<file path="src/rtl/ir_load_sequencer.sv">
// ir_load_sequencer
// Strobe sequencer for the M8522 IR board. It turns a fetch request into the
// ordered pulse train loadIR -> loadDRAM (DRADR) -> DRAM wait -> loadDRAM
// (A/B/J). It also arbitrates diagnostic load (06X) and read (13X) functions
// against fetches, so only one strobe is ever active on the IR board.
// All outputs come straight from flops. Each one is decoded from the next
// state, so every strobe is glitch-free and aligned with its state.

module ir_load_sequencer #(
    parameter int unsigned DRAM_LATENCY     = 1,  // 1..7 cycles, DRADR latch to valid douta
    parameter int unsigned DIAG_READ_CYCLES = 2   // 1..7 cycles 13X drives EBUS
) (
    input  logic       clk,
    input  logic       reset,
    input  logic       fetchReq,
    input  logic       fetchFromAD,
    input  logic       diagReq,
    input  logic       diagIsRead,
    input  logic [2:0] diagFunc,
    output logic       loadIR,
    output logic       mbXfer,
    output logic       loadDRAM,
    output logic       diagLoadFunc06X,
    output logic       diagReadFunc13X,
    output logic [2:0] diag,
    output logic       fetchBusy,
    output logic       fetchDone,
    output logic       diagAck,
    output logic       dramValid
);

    typedef enum logic [2:0] {
        S_IDLE,
        S_LD_IR,
        S_LD_ADR,
        S_WAIT,
        S_LD_OUT,
        S_DONE,
        S_DG_LD,
        S_DG_RD
    } state_e;

    localparam logic [2:0] LAT_INIT  = 3'(DRAM_LATENCY);
    localparam logic [2:0] READ_INIT = 3'(DIAG_READ_CYCLES);

    state_e     state_q, state_d;
    logic [2:0] cnt_q, cnt_d;          // shared by DRAM wait and diag read hold
    logic       src_q, src_d;          // latched fetchFromAD
    logic [2:0] diag_q, diag_d;        // latched diagFunc
    logic       dram_valid_q, dram_valid_d;
    logic       load_ir_q, load_ir_d;
    logic       mb_xfer_q, mb_xfer_d;
    logic       load_dram_q, load_dram_d;
    logic       dg_ld_q, dg_ld_d;
    logic       dg_rd_q, dg_rd_d;
    logic       busy_q, busy_d;
    logic       done_q, done_d;
    logic       ack_q, ack_d;

    // Next-state, counter, latched-field and registered-output decode
    always_comb begin
        // NOTE: every variable gets a default first, so no path leaves one
        // unassigned and no latch is inferred.
        state_d      = state_q;
        cnt_d        = cnt_q;
        src_d        = src_q;
        diag_d       = diag_q;
        dram_valid_d = dram_valid_q;

        case (state_q)
            S_IDLE: begin
                // Diag wins a simultaneous request.
                if (diagReq) begin
                    diag_d = diagFunc;
                    if (diagIsRead) begin
                        state_d = S_DG_RD;
                        cnt_d   = READ_INIT;
                    end else begin
                        // enIO_JRST/enAC may remap DRADR, so DRAM output is stale.
                        state_d      = S_DG_LD;
                        dram_valid_d = 1'b0;
                    end
                end else if (fetchReq) begin
                    src_d        = fetchFromAD;
                    dram_valid_d = 1'b0;
                    state_d      = S_LD_IR;
                end
            end
            S_LD_IR:  state_d = S_LD_ADR;
            S_LD_ADR: begin
                state_d = S_WAIT;
                cnt_d   = LAT_INIT;
            end
            S_WAIT: begin
                cnt_d = cnt_q - 3'd1;
                if (cnt_q == 3'd1) state_d = S_LD_OUT;
            end
            S_LD_OUT: begin
                state_d      = S_DONE;
                dram_valid_d = 1'b1;
            end
            S_DONE:   state_d = S_IDLE;
            S_DG_LD:  state_d = S_IDLE;
            S_DG_RD: begin
                cnt_d = cnt_q - 3'd1;
                if (cnt_q == 3'd1) state_d = S_IDLE;
            end
            default:  state_d = S_IDLE;
        endcase

        // Strobes are decoded from the state being entered. Each output is
        // then high for exactly the cycles spent in that state.
        load_ir_d   = (state_d == S_LD_IR);
        mb_xfer_d   = (state_d == S_LD_IR) && src_d;
        load_dram_d = (state_d == S_LD_ADR) || (state_d == S_LD_OUT);
        dg_ld_d     = (state_d == S_DG_LD);
        dg_rd_d     = (state_d == S_DG_RD);
        busy_d      = (state_d != S_IDLE);
        done_d      = (state_d == S_DONE);
        ack_d       = (state_d == S_DG_LD) || ((state_d == S_DG_RD) && (cnt_d == 3'd1));
    end

    // Single state register. Reset aborts any operation with no done/ack.
    always_ff @(posedge clk or posedge reset) begin
        if (reset) begin
            state_q      <= S_IDLE;
            cnt_q        <= 3'd0;
            src_q        <= 1'b0;
            diag_q       <= 3'd0;
            dram_valid_q <= 1'b0;
            load_ir_q    <= 1'b0;
            mb_xfer_q    <= 1'b0;
            load_dram_q  <= 1'b0;
            dg_ld_q      <= 1'b0;
            dg_rd_q      <= 1'b0;
            busy_q       <= 1'b0;
            done_q       <= 1'b0;
            ack_q        <= 1'b0;
        end else begin
            // NOTE: non-blocking assignments, so every flop samples the
            // pre-edge values regardless of statement order.
            state_q      <= state_d;
            cnt_q        <= cnt_d;
            src_q        <= src_d;
            diag_q       <= diag_d;
            dram_valid_q <= dram_valid_d;
            load_ir_q    <= load_ir_d;
            mb_xfer_q    <= mb_xfer_d;
            load_dram_q  <= load_dram_d;
            dg_ld_q      <= dg_ld_d;
            dg_rd_q      <= dg_rd_d;
            busy_q       <= busy_d;
            done_q       <= done_d;
            ack_q        <= ack_d;
        end
    end

    assign loadIR          = load_ir_q;
    assign mbXfer          = mb_xfer_q;
    assign loadDRAM        = load_dram_q;
    assign diagLoadFunc06X = dg_ld_q;
    assign diagReadFunc13X = dg_rd_q;
    assign diag            = diag_q;
    assign fetchBusy       = busy_q;
    assign fetchDone       = done_q;
    assign diagAck         = ack_q;
    assign dramValid       = dram_valid_q;

endmodule

</file>
<file path="config.mk">
export PLATFORM = ihp-sg13g2
export DESIGN_NAME = ir_load_sequencer
export DESIGN_NICKNAME = d
export VERILOG_FILES = /design/src/rtl/ir_load_sequencer.sv
export SDC_FILE = /design/constraint.sdc
export NUM_CORES = 1
export LEC_CHECK = 0
export ABC_AREA = 1
export BUFFER_PORTS_ARGS = -buffer_cell sg13g2_buf_2
export CORE_AREA = 18 18 81 84
export DETAILED_ROUTE_END_ITERATION = 8
export DIE_AREA = 0 0 99 102
export PLACE_DENSITY = 0.61
export SYNTH_ARGS = -nofsm -noshare
export SYNTH_HDL_FRONTEND = slang
export SYNTH_SLANG_ARGS = --single-unit
</file>
<file path="constraint.sdc">
create_clock -name clk -period 2.25 [get_ports clk]
set_clock_uncertainty 0.2 [all_clocks]
set_input_delay 0.1125 -clock clk [delete_from_list [all_inputs] [get_ports clk]]
set_output_delay 0.1125 -clock clk [all_outputs]
set_load 0.01 [all_outputs]
</file>
==> results of run 1 <==
## cells by family after synthesis
family | synth area share
AOI/OAI and AO/OA | 0.0359
muxes | 0.0359
DFF | 0.581
and+or+nand+nor | 0.274
buffers and inverters | 0.0730
## final cells by class
class / count / area share
clock buffers: 5 / 0.0241
clock inverters: 2 / 0.00578
inverters: 18 / 0.0588
multi-input cells: 57 / 0.278
flip-flops and latches: 18 / 0.468
repair buffers: 29 / 0.165
## cell usage after synthesis
library cell / count
nand2b_1: 2
inv_2: 1
a21o_1: 1
nand3_1: 5
mux2_1: 3
nand2_1: 17
a21oi_2: 1
inv_4: 2
nor2b_1: 2
nor2_1: 12
nor3_2: 1
and3_1: 1
dfrbpq_1: 18
a21oi_1: 3
nand3b_1: 2
nand2_2: 2
nor3_1: 3
nor2_2: 1
inv_1: 15
and2_1: 1
## placed cells by master, fill, tap and decap left out, types with 2 or more instances in the layout
cell type / count
nand2b_1: 2
nor3_1: 3
dlygate4sd3_1: 7
inv_4: 2
nand3b_1: 2
nand2_1: 17
nor2_1: 12
a21oi_1: 3
mux2_1: 3
buf_1: 2
buf_2: 25
inv_1: 17
nor2b_1: 2
dfrbpq_1: 18
nand3_1: 5
nand2_2: 2
## worst reg2reg max path, stage by stage, from the launching register on
cell and delay, ns:
dfrbpq_1 0.28, nand2_2 0.11, inv_1 0.11, nor2_1 0.05, nor2_1 0.06, nand2_1 0.05
nand2_1 0.06, nand3_1 0.09, a21oi_1 0.09
## through the flow
step                       util  power, mW
after detailed placement  0.427       1.03
final                     0.470       1.15
after global placement    0.427       1.03
after global routing      0.470       1.23
after floorplan               -      0.912
after CTS                 0.470       1.16
## power groups by stage
stage	sequential, mW	clock (mW)	combinational [mW]
floorplan	0.676	0	0.235
detailed placement	0.669	0	0.364
finish	0.663	0.116	0.366
global placement	0.667	0	0.364
global route	0.675	0.137	0.417
CTS	0.663	0.121	0.375
## worst paths after layout
check                      slack [ns]  depth (start not counted)   endpoint        from
min in group asynchronous        0.37                          3  fetchBusy       reset
min                              0.04                          5  dramValid    fetchReq
max reg2reg                      1.04                          8    diagAck  state_q[1]
min reg2reg                      0.12                          1  dramValid   dramValid
max                              0.71                          9  fetchBusy     diagReq
max in group asynchronous        1.19                          4    diag[0]       reset
## state kept, by name, indices dropped and copies added (netlist names)
register	cells
diagAck	1
fetchBusy	1
dramValid	1
diagReadFunc13X	1
cnt_q	3
mbXfer	1
diag	3
fetchDone	1
diagLoadFunc06X	1
state_q	3
loadDRAM	1
loadIR	1
## routing by layer
layer | global-route usage | vias up
Metal2 | 0.105 | 283
Metal4 | 0 | 0
Metal3 | 0.0658 | 7
Metal5 | 0 | -
Metal1 | - | 371
==> summary.md, run 1 <==
| Metric | Value |
|---|---|
| Outcome | `finished, final reports clean` |
| Syn. warnings | `1` |
| Reg area | `slightly below 900 um^2` |
| Largest cells by area after synthesis | `dfrbpq_1 (58%), nand2_1 (8.1%), nor2_1 (5.7%)` |
| Tmin final | `~1.5 ns` |
| Clock Path Buffers | `2` |
| Post-DRT Antenna Nets | `0` |
| Register area share after synthesis | `0.581` |
| # clock sinks | `18` |
| Synth top area share | `0.581` |
| Area after DPL | `approximately 1700 um^2` |
| Setup Slack @ Placement | `about 1.1 ns` |
| Full die area | `between 10000 and 15000 um^2` |
| Worst setup EP type | `flop` |
| HP Class | `in2reg` |
| Total negative slack | `0 ns` |
| Fraction of layout cells with a size suffix above 1 | `0.256` |
| Area delta synth->final | `24.2%` |
| Worst-Skew Late Latency | `roughly 0.19 ns` |
| First-pass GRT wire length | `4.32 mm` |
| Clock power share | `0.102` |
| Fin Hold WS | `roughly 0.044 ns` |
| Via density | `slightly above 5` |
| Hold Fails Final Rpt | `0` |
| CP most frequent cell | `dlygate4sd3_1` |
| Detailed Place HPWL | `~2.0 mm` |
| Gr usage total | `0.0418` |
| Max IR drop VDD | `0.00509 V` |
| Worst setup SP type | `input pin` |
| Comb power frac | `0.320` |
| Uppermost layer routed | `Metal4` |
| DRC viols | `0` |
| Max-cap check violation count | `0` |
| Worst-path clk slew | `0.06 ns` |
| Syn_nets | `between 100 and 150` |
| Cts bufs inserted | `5` |
| Post-synthesis instance total | `93` |
| Max-slew violation count | `0` |
| CP max stage cell | `dlygate4sd3_1` |
| Die Wd | `approximately 99 um` |
| Largest net degree at the start of global routing | `9` |
| Initial antenna violation count | `0` |
| WL Metal3 | `~1.2 mm` |
| Fin worst setup slack | `0.706 ns` |
| Pwr/cell area | `608 nW/um^2` |
| Pleak | `approximately 140 nW` |
| Fillers | `257` |
| Pre-Repair DR Iteration Count | `4` |
| Setup CP Type | `in2reg` |
| Max-slew headroom | `0.915` |
| RSZ-0062 raised after global routing | `false` |
| Final wirelength | `2.56 mm` |
| Crit-path leading delay family | `buffers and inverters` |
| Cell Area, Synth | `1520 um^2` |
| Routed Metal4 length | `approximately 65 um` |
| H-tree lvl count | `2` |
| Port Buffers | `20` |
| Per-cell routed wire length | `19.9 um` |
| Setup violators final | `0` |
| Tapcell count | `0` |
| Area leader, netlist | `dfrbpq_1` |
| Critical Path AT | `1.42 ns` |
| Die height | `approximately 100 um` |
| Placed insts | `roughly 120` |
| Yosys reg bits | `18` |
| Fmax | `around 650 MHz` |
| Cell Chain, Critical Path | `dlygate4sd3_1 > buf_2 > nor2_1 > dlygate4sd3_1 > inv_1 > a21oi_1 > nand3b_1 > inv_2 > nand3_1` |
| Pins over their fanout limit | `0` |
| Critical path fanouts, max | `5` |
| Switching part of the total power | `0.285` |
| Synth unique cells | `20` |
| Slew @ Worst Pin | `0.212 ns` |
| CTS tree | `done` |
| Resize count post-CTS | `0` |
| Hold Buf Count CTS | `7` |
| Post-route non-filler standard cell count | `about 130` |
| CP required | `between 2 and 2.5 ns` |
| Setup Fix Bufs, Post-CTS | `0` |
| Core area | `about 4000 um^2` |
| I/O pin total | `21` |
| Total gr overflow | `0` |
| Int Pwr | `~820 uW` |
| Metal2 WL | `1.34 mm` |
| Root Buffer | `buf_2` |
| Multi-input logic area | `between 500 and 600 um^2` |
| Final worst-path cycle share | `0.686` |
| Critical path buffers and inverters | `5` |
| Seq pwr share | `0.579` |
| P_sw | `between 300 and 400 uW` |
| Row count | `17` |
| DR vias | `approximately 660` |
| Vias in the first global route | `between 700 and 800` |
| Finished layout cell area | `1880 um^2` |
| Final net count | `around 140` |
| Max incr delay on CP | `0.38 ns` |
| Starting density of the core | `0.378` |
| Avg Synthesized Cell Area | `between 15 and 20 um^2` |
| ANT cells | `0` |
| RePlAce Congestion | `between 0.4 and 0.5` |
| DR iter-0 viols | `just over 40` |
Power figures use the tool's default switching activity.
==> run 2: changes to the inputs <==
==> constraint.sdc (replaced) <==
create_clock -name clk -period 1.55 [get_ports clk]
set_clock_uncertainty 0.2 [all_clocks]
set_input_delay 0.0775 -clock clk [delete_from_list [all_inputs] [get_ports clk]]
set_output_delay 0.0775 -clock clk [all_outputs]
set_load 0.01 [all_outputs]
==> summary.md, run 2 (synthesis results as in run 1) <==
| Metric | Value |
|---|---|
| Critical Path AT | `1.19 ns (-0.23 ns)` |
| Pre-Repair DR Iteration Count | `4 (unchanged)` |
| Hold Fails Final Rpt | `0 (unchanged)` |
| Final net count | `139 (+0.72%)` |
| Slew @ Worst Pin | `0.231 ns (+0.0186 ns)` |
| Area delta synth->final | `25.2%` |
| Detailed Place HPWL | `1.96 mm (-2.9%)` |
| Initial antenna violation count | `0 (unchanged)` |
| First-pass GRT wire length | `4.15 mm (-3.8%)` |
| Clock Path Buffers | `2 (unchanged)` |
| Area after DPL | `1710 um^2 (unchanged)` |
| H-tree lvl count | `2 (unchanged)` |
| Outcome | `finished, final reports clean` |
| Finished layout cell area | `1900 um^2 (+0.87%)` |
| Setup Slack @ Placement | `0.380 ns (-0.680 ns)` |
| Max-cap check violation count | `0 (unchanged)` |
| Critical path buffers and inverters | `2 (-3)` |
| Fin worst setup slack | `0.240 ns (-0.466 ns)` |
| RSZ-0062 raised after global routing | `false` |
| Tapcell count | `0 (unchanged)` |
| Core area | `4010 um^2 (unchanged)` |
| Post-route non-filler standard cell count | `130 (+0.78%)` |
| Worst setup SP type | `flop` |
| RePlAce Congestion | `0.450 (-0.31%)` |
| Metal2 WL | `1.34 mm (unchanged)` |
| HP Class | `in2reg` |
| Setup violators final | `0 (unchanged)` |
| Most frequent cells in the layout | `buf_2 (25), dfrbpq_1 (18), nand2_1 (17), inv_1 (17), nor2_1 (12)` |
| Placed insts | `115 (unchanged)` |
| Total negative slack | `0 ns (unchanged)` |
| Starting density of the core | `0.378 (unchanged)` |
| Worst-path clk slew | `0.06 ns (about the same)` |
| Max-slew headroom | `0.908 (-0.00744)` |
| # clock sinks | `18 (unchanged)` |
| Post-DRT Antenna Nets | `0 (unchanged)` |
| DRC viols | `0 (unchanged)` |
| Max-slew violation count | `0 (unchanged)` |
| Fillers | `253 (-1.6%)` |
| Most common cell after layout, fill and taps aside | `buf_2` |
| Setup Fix Bufs, Post-CTS | `0 (unchanged)` |
| Die Wd | `99 um (unchanged)` |
| CTS tree | `done` |
| Tot Pwr | `1.67 mW (+46%)` |
| Pwr/cell area | `878 nW/um^2 (+44%)` |
| Fmax | `763 MHz` |
| Worst-Skew Late Latency | `0.19 ns (about the same)` |
| Root Buffer | `buf_2` |
| Largest net degree at the start of global routing | `9 (unchanged)` |
| Critical path fanouts, max | `7 (+2)` |
| Total gr overflow | `0 (unchanged)` |
| I/O pin total | `21 (unchanged)` |
| Row count | `17 (unchanged)` |
| DR vias | `659 (-0.30%)` |
| Cell Chain, Critical Path | `nor3_2 > inv_1 > nor2_1 > and2_1 > dlygate4sd3_1` |
| Setup CP Type | `reg2reg` |
| Max incr delay on CP | `0.35 ns (-0.03 ns)` |
| Cts bufs inserted | `5 (unchanged)` |
| CP max stage cell | `dlygate4sd3_1` |
| CP required | `1.43 ns (-0.69 ns)` |
| Worst setup EP type | `flop` |
| Die height | `102 um (unchanged)` |
| ANT cells | `0 (unchanged)` |
| WL Metal3 | `1.17 mm (+1.3%)` |
| Tmin final | `~1.3 ns` |
| Per-cell routed wire length | `19.5 um (-1.9%)` |
| Fin Hold WS | `0.00937 ns (-0.0350 ns)` |
| Via density | `5.07 (-1.1%)` |
| Max IR drop VDD | `0.00711 V (+40%)` |
| Final wirelength | `2.53 mm (-1.2%)` |
| Final Core Density | `0.474 (+0.00407)` |
| Gr usage total | `0.0390 (-0.00282)` |
| Full die area | `10100 um^2 (unchanged)` |
| Pins over their fanout limit | `0 (unchanged)` |
| DR iter-0 viols | `41 (unchanged)` |
| Vias in the first global route | `721 (+2.4%)` |
| Crit-path leading delay family | `buffers and inverters` |
| Port Buffers | `20 (unchanged)` |
| Final worst-path cycle share | `0.845` |
| Fraction of layout cells with a size suffix above 1 | `0.254 (-0.00197)` |
| Pleak | `140 nW (-0.55%)` |
| Routed Metal4 length | `19 um (-71%)` |
## run 2: changes by cell type in the layout (fill, tap and decap cells not counted), sizes merged
cell / previous run / this run
dlygate4sd3: 7 / 8
## run 2: cell type report
class                      instances  area, um^2  share of cell area
sequential                        18         882               0.464
multi-input combinational         57         524               0.276
clock buffer                       5        45.4              0.0239
timing repair buffer              30         327               0.172
clock inverter                     2        10.9             0.00573
inverter                          18         111              0.0583
## run 2: worst paths after layout
path	start	end	slack [ns]	depth (start not counted)
max	state_q[1]	mbXfer	0.24	5
min	fetchReq	dramValid	0.009	5
max reg2reg	state_q[1]	mbXfer	0.24	5
min reg2reg	diag[1]	diag[1]	0.12	1
max in group asynchronous	reset	diagReadFunc13X	0.54	4
min in group asynchronous	reset	loadDRAM	0.31	3
## run 2: worst reg2reg max path, delay by kind of cell, from the launching register on
kind                   cells  stage delay (ns)
AND/OR/NAND/NOR            3             0.32
buffers and inverters      2             0.42
flip-flops                 1             0.26
## run 2: report_power, final
group | internal, mW | switching [mW] | total [mW]
clock | 0.0680 | 0.105 | 0.173
sequential | 0.882 | 0.0786 | 0.960
combinational | 0.243 | 0.292 | 0.535
total | 1.19 | 0.476 | 1.67
## run 2: repair_timing
item                      CTS  global route
hold endpoints to repair    8             0
hold buffers                8             0
gates resized for setup     0             0
## run 2: routing by layer
| layer | global-route usage | part of all wire | vias to the layer above |
|---|---|---|---|
| Metal5 | 0 | 0 | - |
| Metal4 | 0 | 0.0075 | 0 |
| Metal3 | 0.0639 | 0.46 | 7 |
| Metal2 | 0.0950 | 0.53 | 279 |
| Metal1 | - | - | 373 |
==> run 3: changes to the inputs <==
--- a/config.mk
+++ b/config.mk
@@ -10,7 +10,7 @@
 export CORE_AREA = 18 18 81 84
 export DETAILED_ROUTE_END_ITERATION = 8
 export DIE_AREA = 0 0 99 102
-export PLACE_DENSITY = 0.61
+export PLACE_DENSITY = 0.63
 export SYNTH_ARGS = -nofsm -noshare
 export SYNTH_HDL_FRONTEND = slang
 export SYNTH_SLANG_ARGS = --single-unit
==> constraint.sdc (replaced) <==
create_clock -name clk -period 1.1 [get_ports clk]
set_clock_uncertainty 0.2 [all_clocks]
set_input_delay 0.055 -clock clk [delete_from_list [all_inputs] [get_ports clk]]
set_output_delay 0.055 -clock clk [all_outputs]
set_load 0.01 [all_outputs]
==> summary.md, run 3 (synthesis results as in run 1) <==
| Metric | Value |
|---|---|
| Final worst-path cycle share | `0.991 (+0.145)` |
| Most frequent cells in the layout | `buf_2 (30), buf_1 (19), nand2_1 (15), inv_1 (14), dfrbpq_1 (13)` |
| Max-slew headroom | `0.932 (+0.0245)` |
| Comb power frac | `0.400 (+0.079)` |
| ANT cells | `0 (unchanged)` |
| Row count | `17 (unchanged)` |
| Outcome | `finished, final reports clean` |
| Full die area | `10100 um^2 (unchanged)` |
| Largest net degree at the start of global routing | `9 (unchanged)` |
| Critical path fanouts, max | `3 (-4)` |
| Tot Pwr | `2.66 mW (+60%)` |
| Port Buffers | `20 (unchanged)` |
| Pins over their fanout limit | `0 (unchanged)` |
| Setup Slack @ Placement | `-0.00942 ns (-0.389 ns)` |
| Int Pwr | `1.87 mW (+57%)` |
| HP Class | `in2reg` |
| Fin worst setup slack | `0.0103 ns (-0.230 ns)` |
| Crit-path leading delay family | `simple AND/OR/NAND/NOR gates` |
| Per-cell routed wire length | `19.5 um (+0.12%)` |
| Critical path depth in cells | `6 (+1)` |
| Total negative slack | `0 ns (unchanged)` |
| CP most frequent cell | `nand3_1` |
| H-tree lvl count | `2 (unchanged)` |
| Post-DRT Antenna Nets | `0 (unchanged)` |
| Max-cap check violation count | `0 (unchanged)` |
| Slew @ Worst Pin | `0.170 ns (-0.0614 ns)` |
| Vias in the first global route | `719 (-0.28%)` |
| Final Core Density | `0.537 (+0.0629)` |
| Tmin final | `1.09 ns (-0.220 ns)` |
| Final net count | `163 (+17%)` |
| Clock power share | `0.089 (-0.015)` |
| Area delta synth->final | `41.9%` |
| Setup CP Type | `reg2reg` |
| Worst-Skew Late Latency | `0.19 ns (about the same)` |
| Hold Fails Final Rpt | `0 (unchanged)` |
| Total gr overflow | `0 (unchanged)` |
| CP max stage cell | `dfrbpq_2` |
| Fin Hold WS | `0.0201 ns (+0.0107 ns)` |
| Core area | `4010 um^2 (unchanged)` |
| Worst setup SP type | `flop` |
| Max IR drop VDD | `0.0110 V (+54%)` |
| RSZ-0062 raised after global routing | `true` |
| Pwr/cell area | `1240 nW/um^2 (+41%)` |
| Worst setup EP type | `flop` |
| Fmax | `918 MHz (+20%)` |
| Root Buffer | `buf_2` |
| DRC viols | `0 (unchanged)` |
| Post-route non-filler standard cell count | `154 (+18%)` |
| Die Wd | `99 um (unchanged)` |
| Worst R2R Path Depth | `6 (+1)` |
| Initial antenna violation count | `0 (unchanged)` |
| DR iter-0 viols | `38 (-7.3%)` |
| Final wirelength | `3.00 mm (+19%)` |
| P_sw | `791 uW (+66%)` |
| Detailed Place HPWL | `2.13 mm (+8.8%)` |
| Pre-Repair DR Iteration Count | `4 (unchanged)` |
| Seq pwr share | `0.511 (-0.065)` |
| Max-slew violation count | `0 (unchanged)` |
| CTS tree | `done` |
| Worst reg2reg setup slack | `0.01 ns (-0.23 ns)` |
| Critical path buffers and inverters | `2 (unchanged)` |
| First-pass GRT wire length | `4.75 mm (+14%)` |
| Pleak | `128 nW (-8.7%)` |
| I/O pin total | `21 (unchanged)` |
| Switching part of the total power | `0.297 (+0.0118)` |
| RePlAce Congestion | `0.455 (+1.1%)` |
| DR vias | `744 (+13%)` |
| Hold Path Stages | `4 (-1)` |
| CP required | `0.98 ns (-0.45 ns)` |
| Fraction of layout cells with a size suffix above 1 | `0.351 (+0.0968)` |
| Cts bufs inserted | `5 (unchanged)` |
| Worst-path clk slew | `0.05 ns (about the same)` |
| Critical Path AT | `0.97 ns (-0.22 ns)` |
| Placed insts | `132 (+15%)` |
| # clock sinks | `18 (unchanged)` |
| Tapcell count | `0 (unchanged)` |
| Die height | `102 um (unchanged)` |
| Gr usage total | `0.0455 (+0.00647)` |
| Area after DPL | `1850 um^2 (+7.8%)` |
| Via density | `4.83 (-4.7%)` |
| Setup violators final | `0 (unchanged)` |
| Most common cell after layout, fill and taps aside | `buf_2` |
| Max incr delay on CP | `0.20 ns (-0.15 ns)` |
| Finished layout cell area | `2150 um^2 (+13%)` |
| Cell Chain, Critical Path | `inv_4 > nand3_1 > a21oi_2 > buf_1 > and3_1 > nand3_1` |
| Clock Path Buffers | `2 (unchanged)` |
| Starting density of the core | `0.378 (unchanged)` |
-- run 3: changes by cell type in the layout (fill, tap and decap cells not counted), sizes merged --
cell / previous run / this run
buf: 27 / 50
dlygate4sd3: 8 / 9
-- run 3: power by group through the flow --
| stage | combinational (mW) | sequential [mW] | clock [mW] |
|---|---|---|---|
| global placement | 0.910 | 1.35 | 0 |
| CTS | 0.967 | 1.35 | 0.245 |
| detailed placement | 0.922 | 1.36 | 0 |
| global route | 1.19 | 1.38 | 0.277 |
| floorplan | 0.481 | 1.38 | 0 |
| finish | 1.07 | 1.36 | 0.238 |
-- run 3: repair_timing --
item                                    in CTS  in global routing
setup buffers                                1                  6
pin swaps                                    1                  7
endpoints found under the setup margin       3                  6
hold buffers                                 9                  0
endpoints found under the hold margin       12                  0
resized for setup                            4                 15
-- run 3: area by class of cell --
| cell class | instances | area, um^2 |
|---|---|---|
| fill | 242 | 1860 |
| sequential | 18 | 891 |
| multi-input combinational | 57 | 559 |
| timing repair buffer | 54 | 526 |
| inverter | 18 | 120 |
| clock buffer | 5 | 45.4 |
| clock inverter | 2 | 10.9 |
-- run 3: layer usage --
| metal | up-vias | global-route usage | wire length, um |
|---|---|---|---|
| Metal1 | 421 | - | - |
| Metal2 | 309 | 0.129 | 1770 |
| Metal3 | 12 | 0.0602 | 1150 |
| Metal4 | 2 | 0 | 77 |
| Metal5 | - | 0 | 10 |
-- run 3: final timing paths --
path | startpoint | endpoint
setup / recovery | cnt_q[2] | fetchBusy
hold / removal | diagReq | dramValid
min in group asynchronous | reset | state_q[0]
setup reg to reg | cnt_q[2] | fetchBusy
hold reg to reg | dramValid | dramValid
max in group asynchronous | reset | diag[2]
-- run 3: worst register-to-register path: stages (launching register included) --
cell and delay (ns):
dfrbpq_2 0.20, inv_4 0.03, nand3_1 0.16, a21oi_2 0.11, buf_1 0.08, and3_1 0.13
nand3_1 0.07
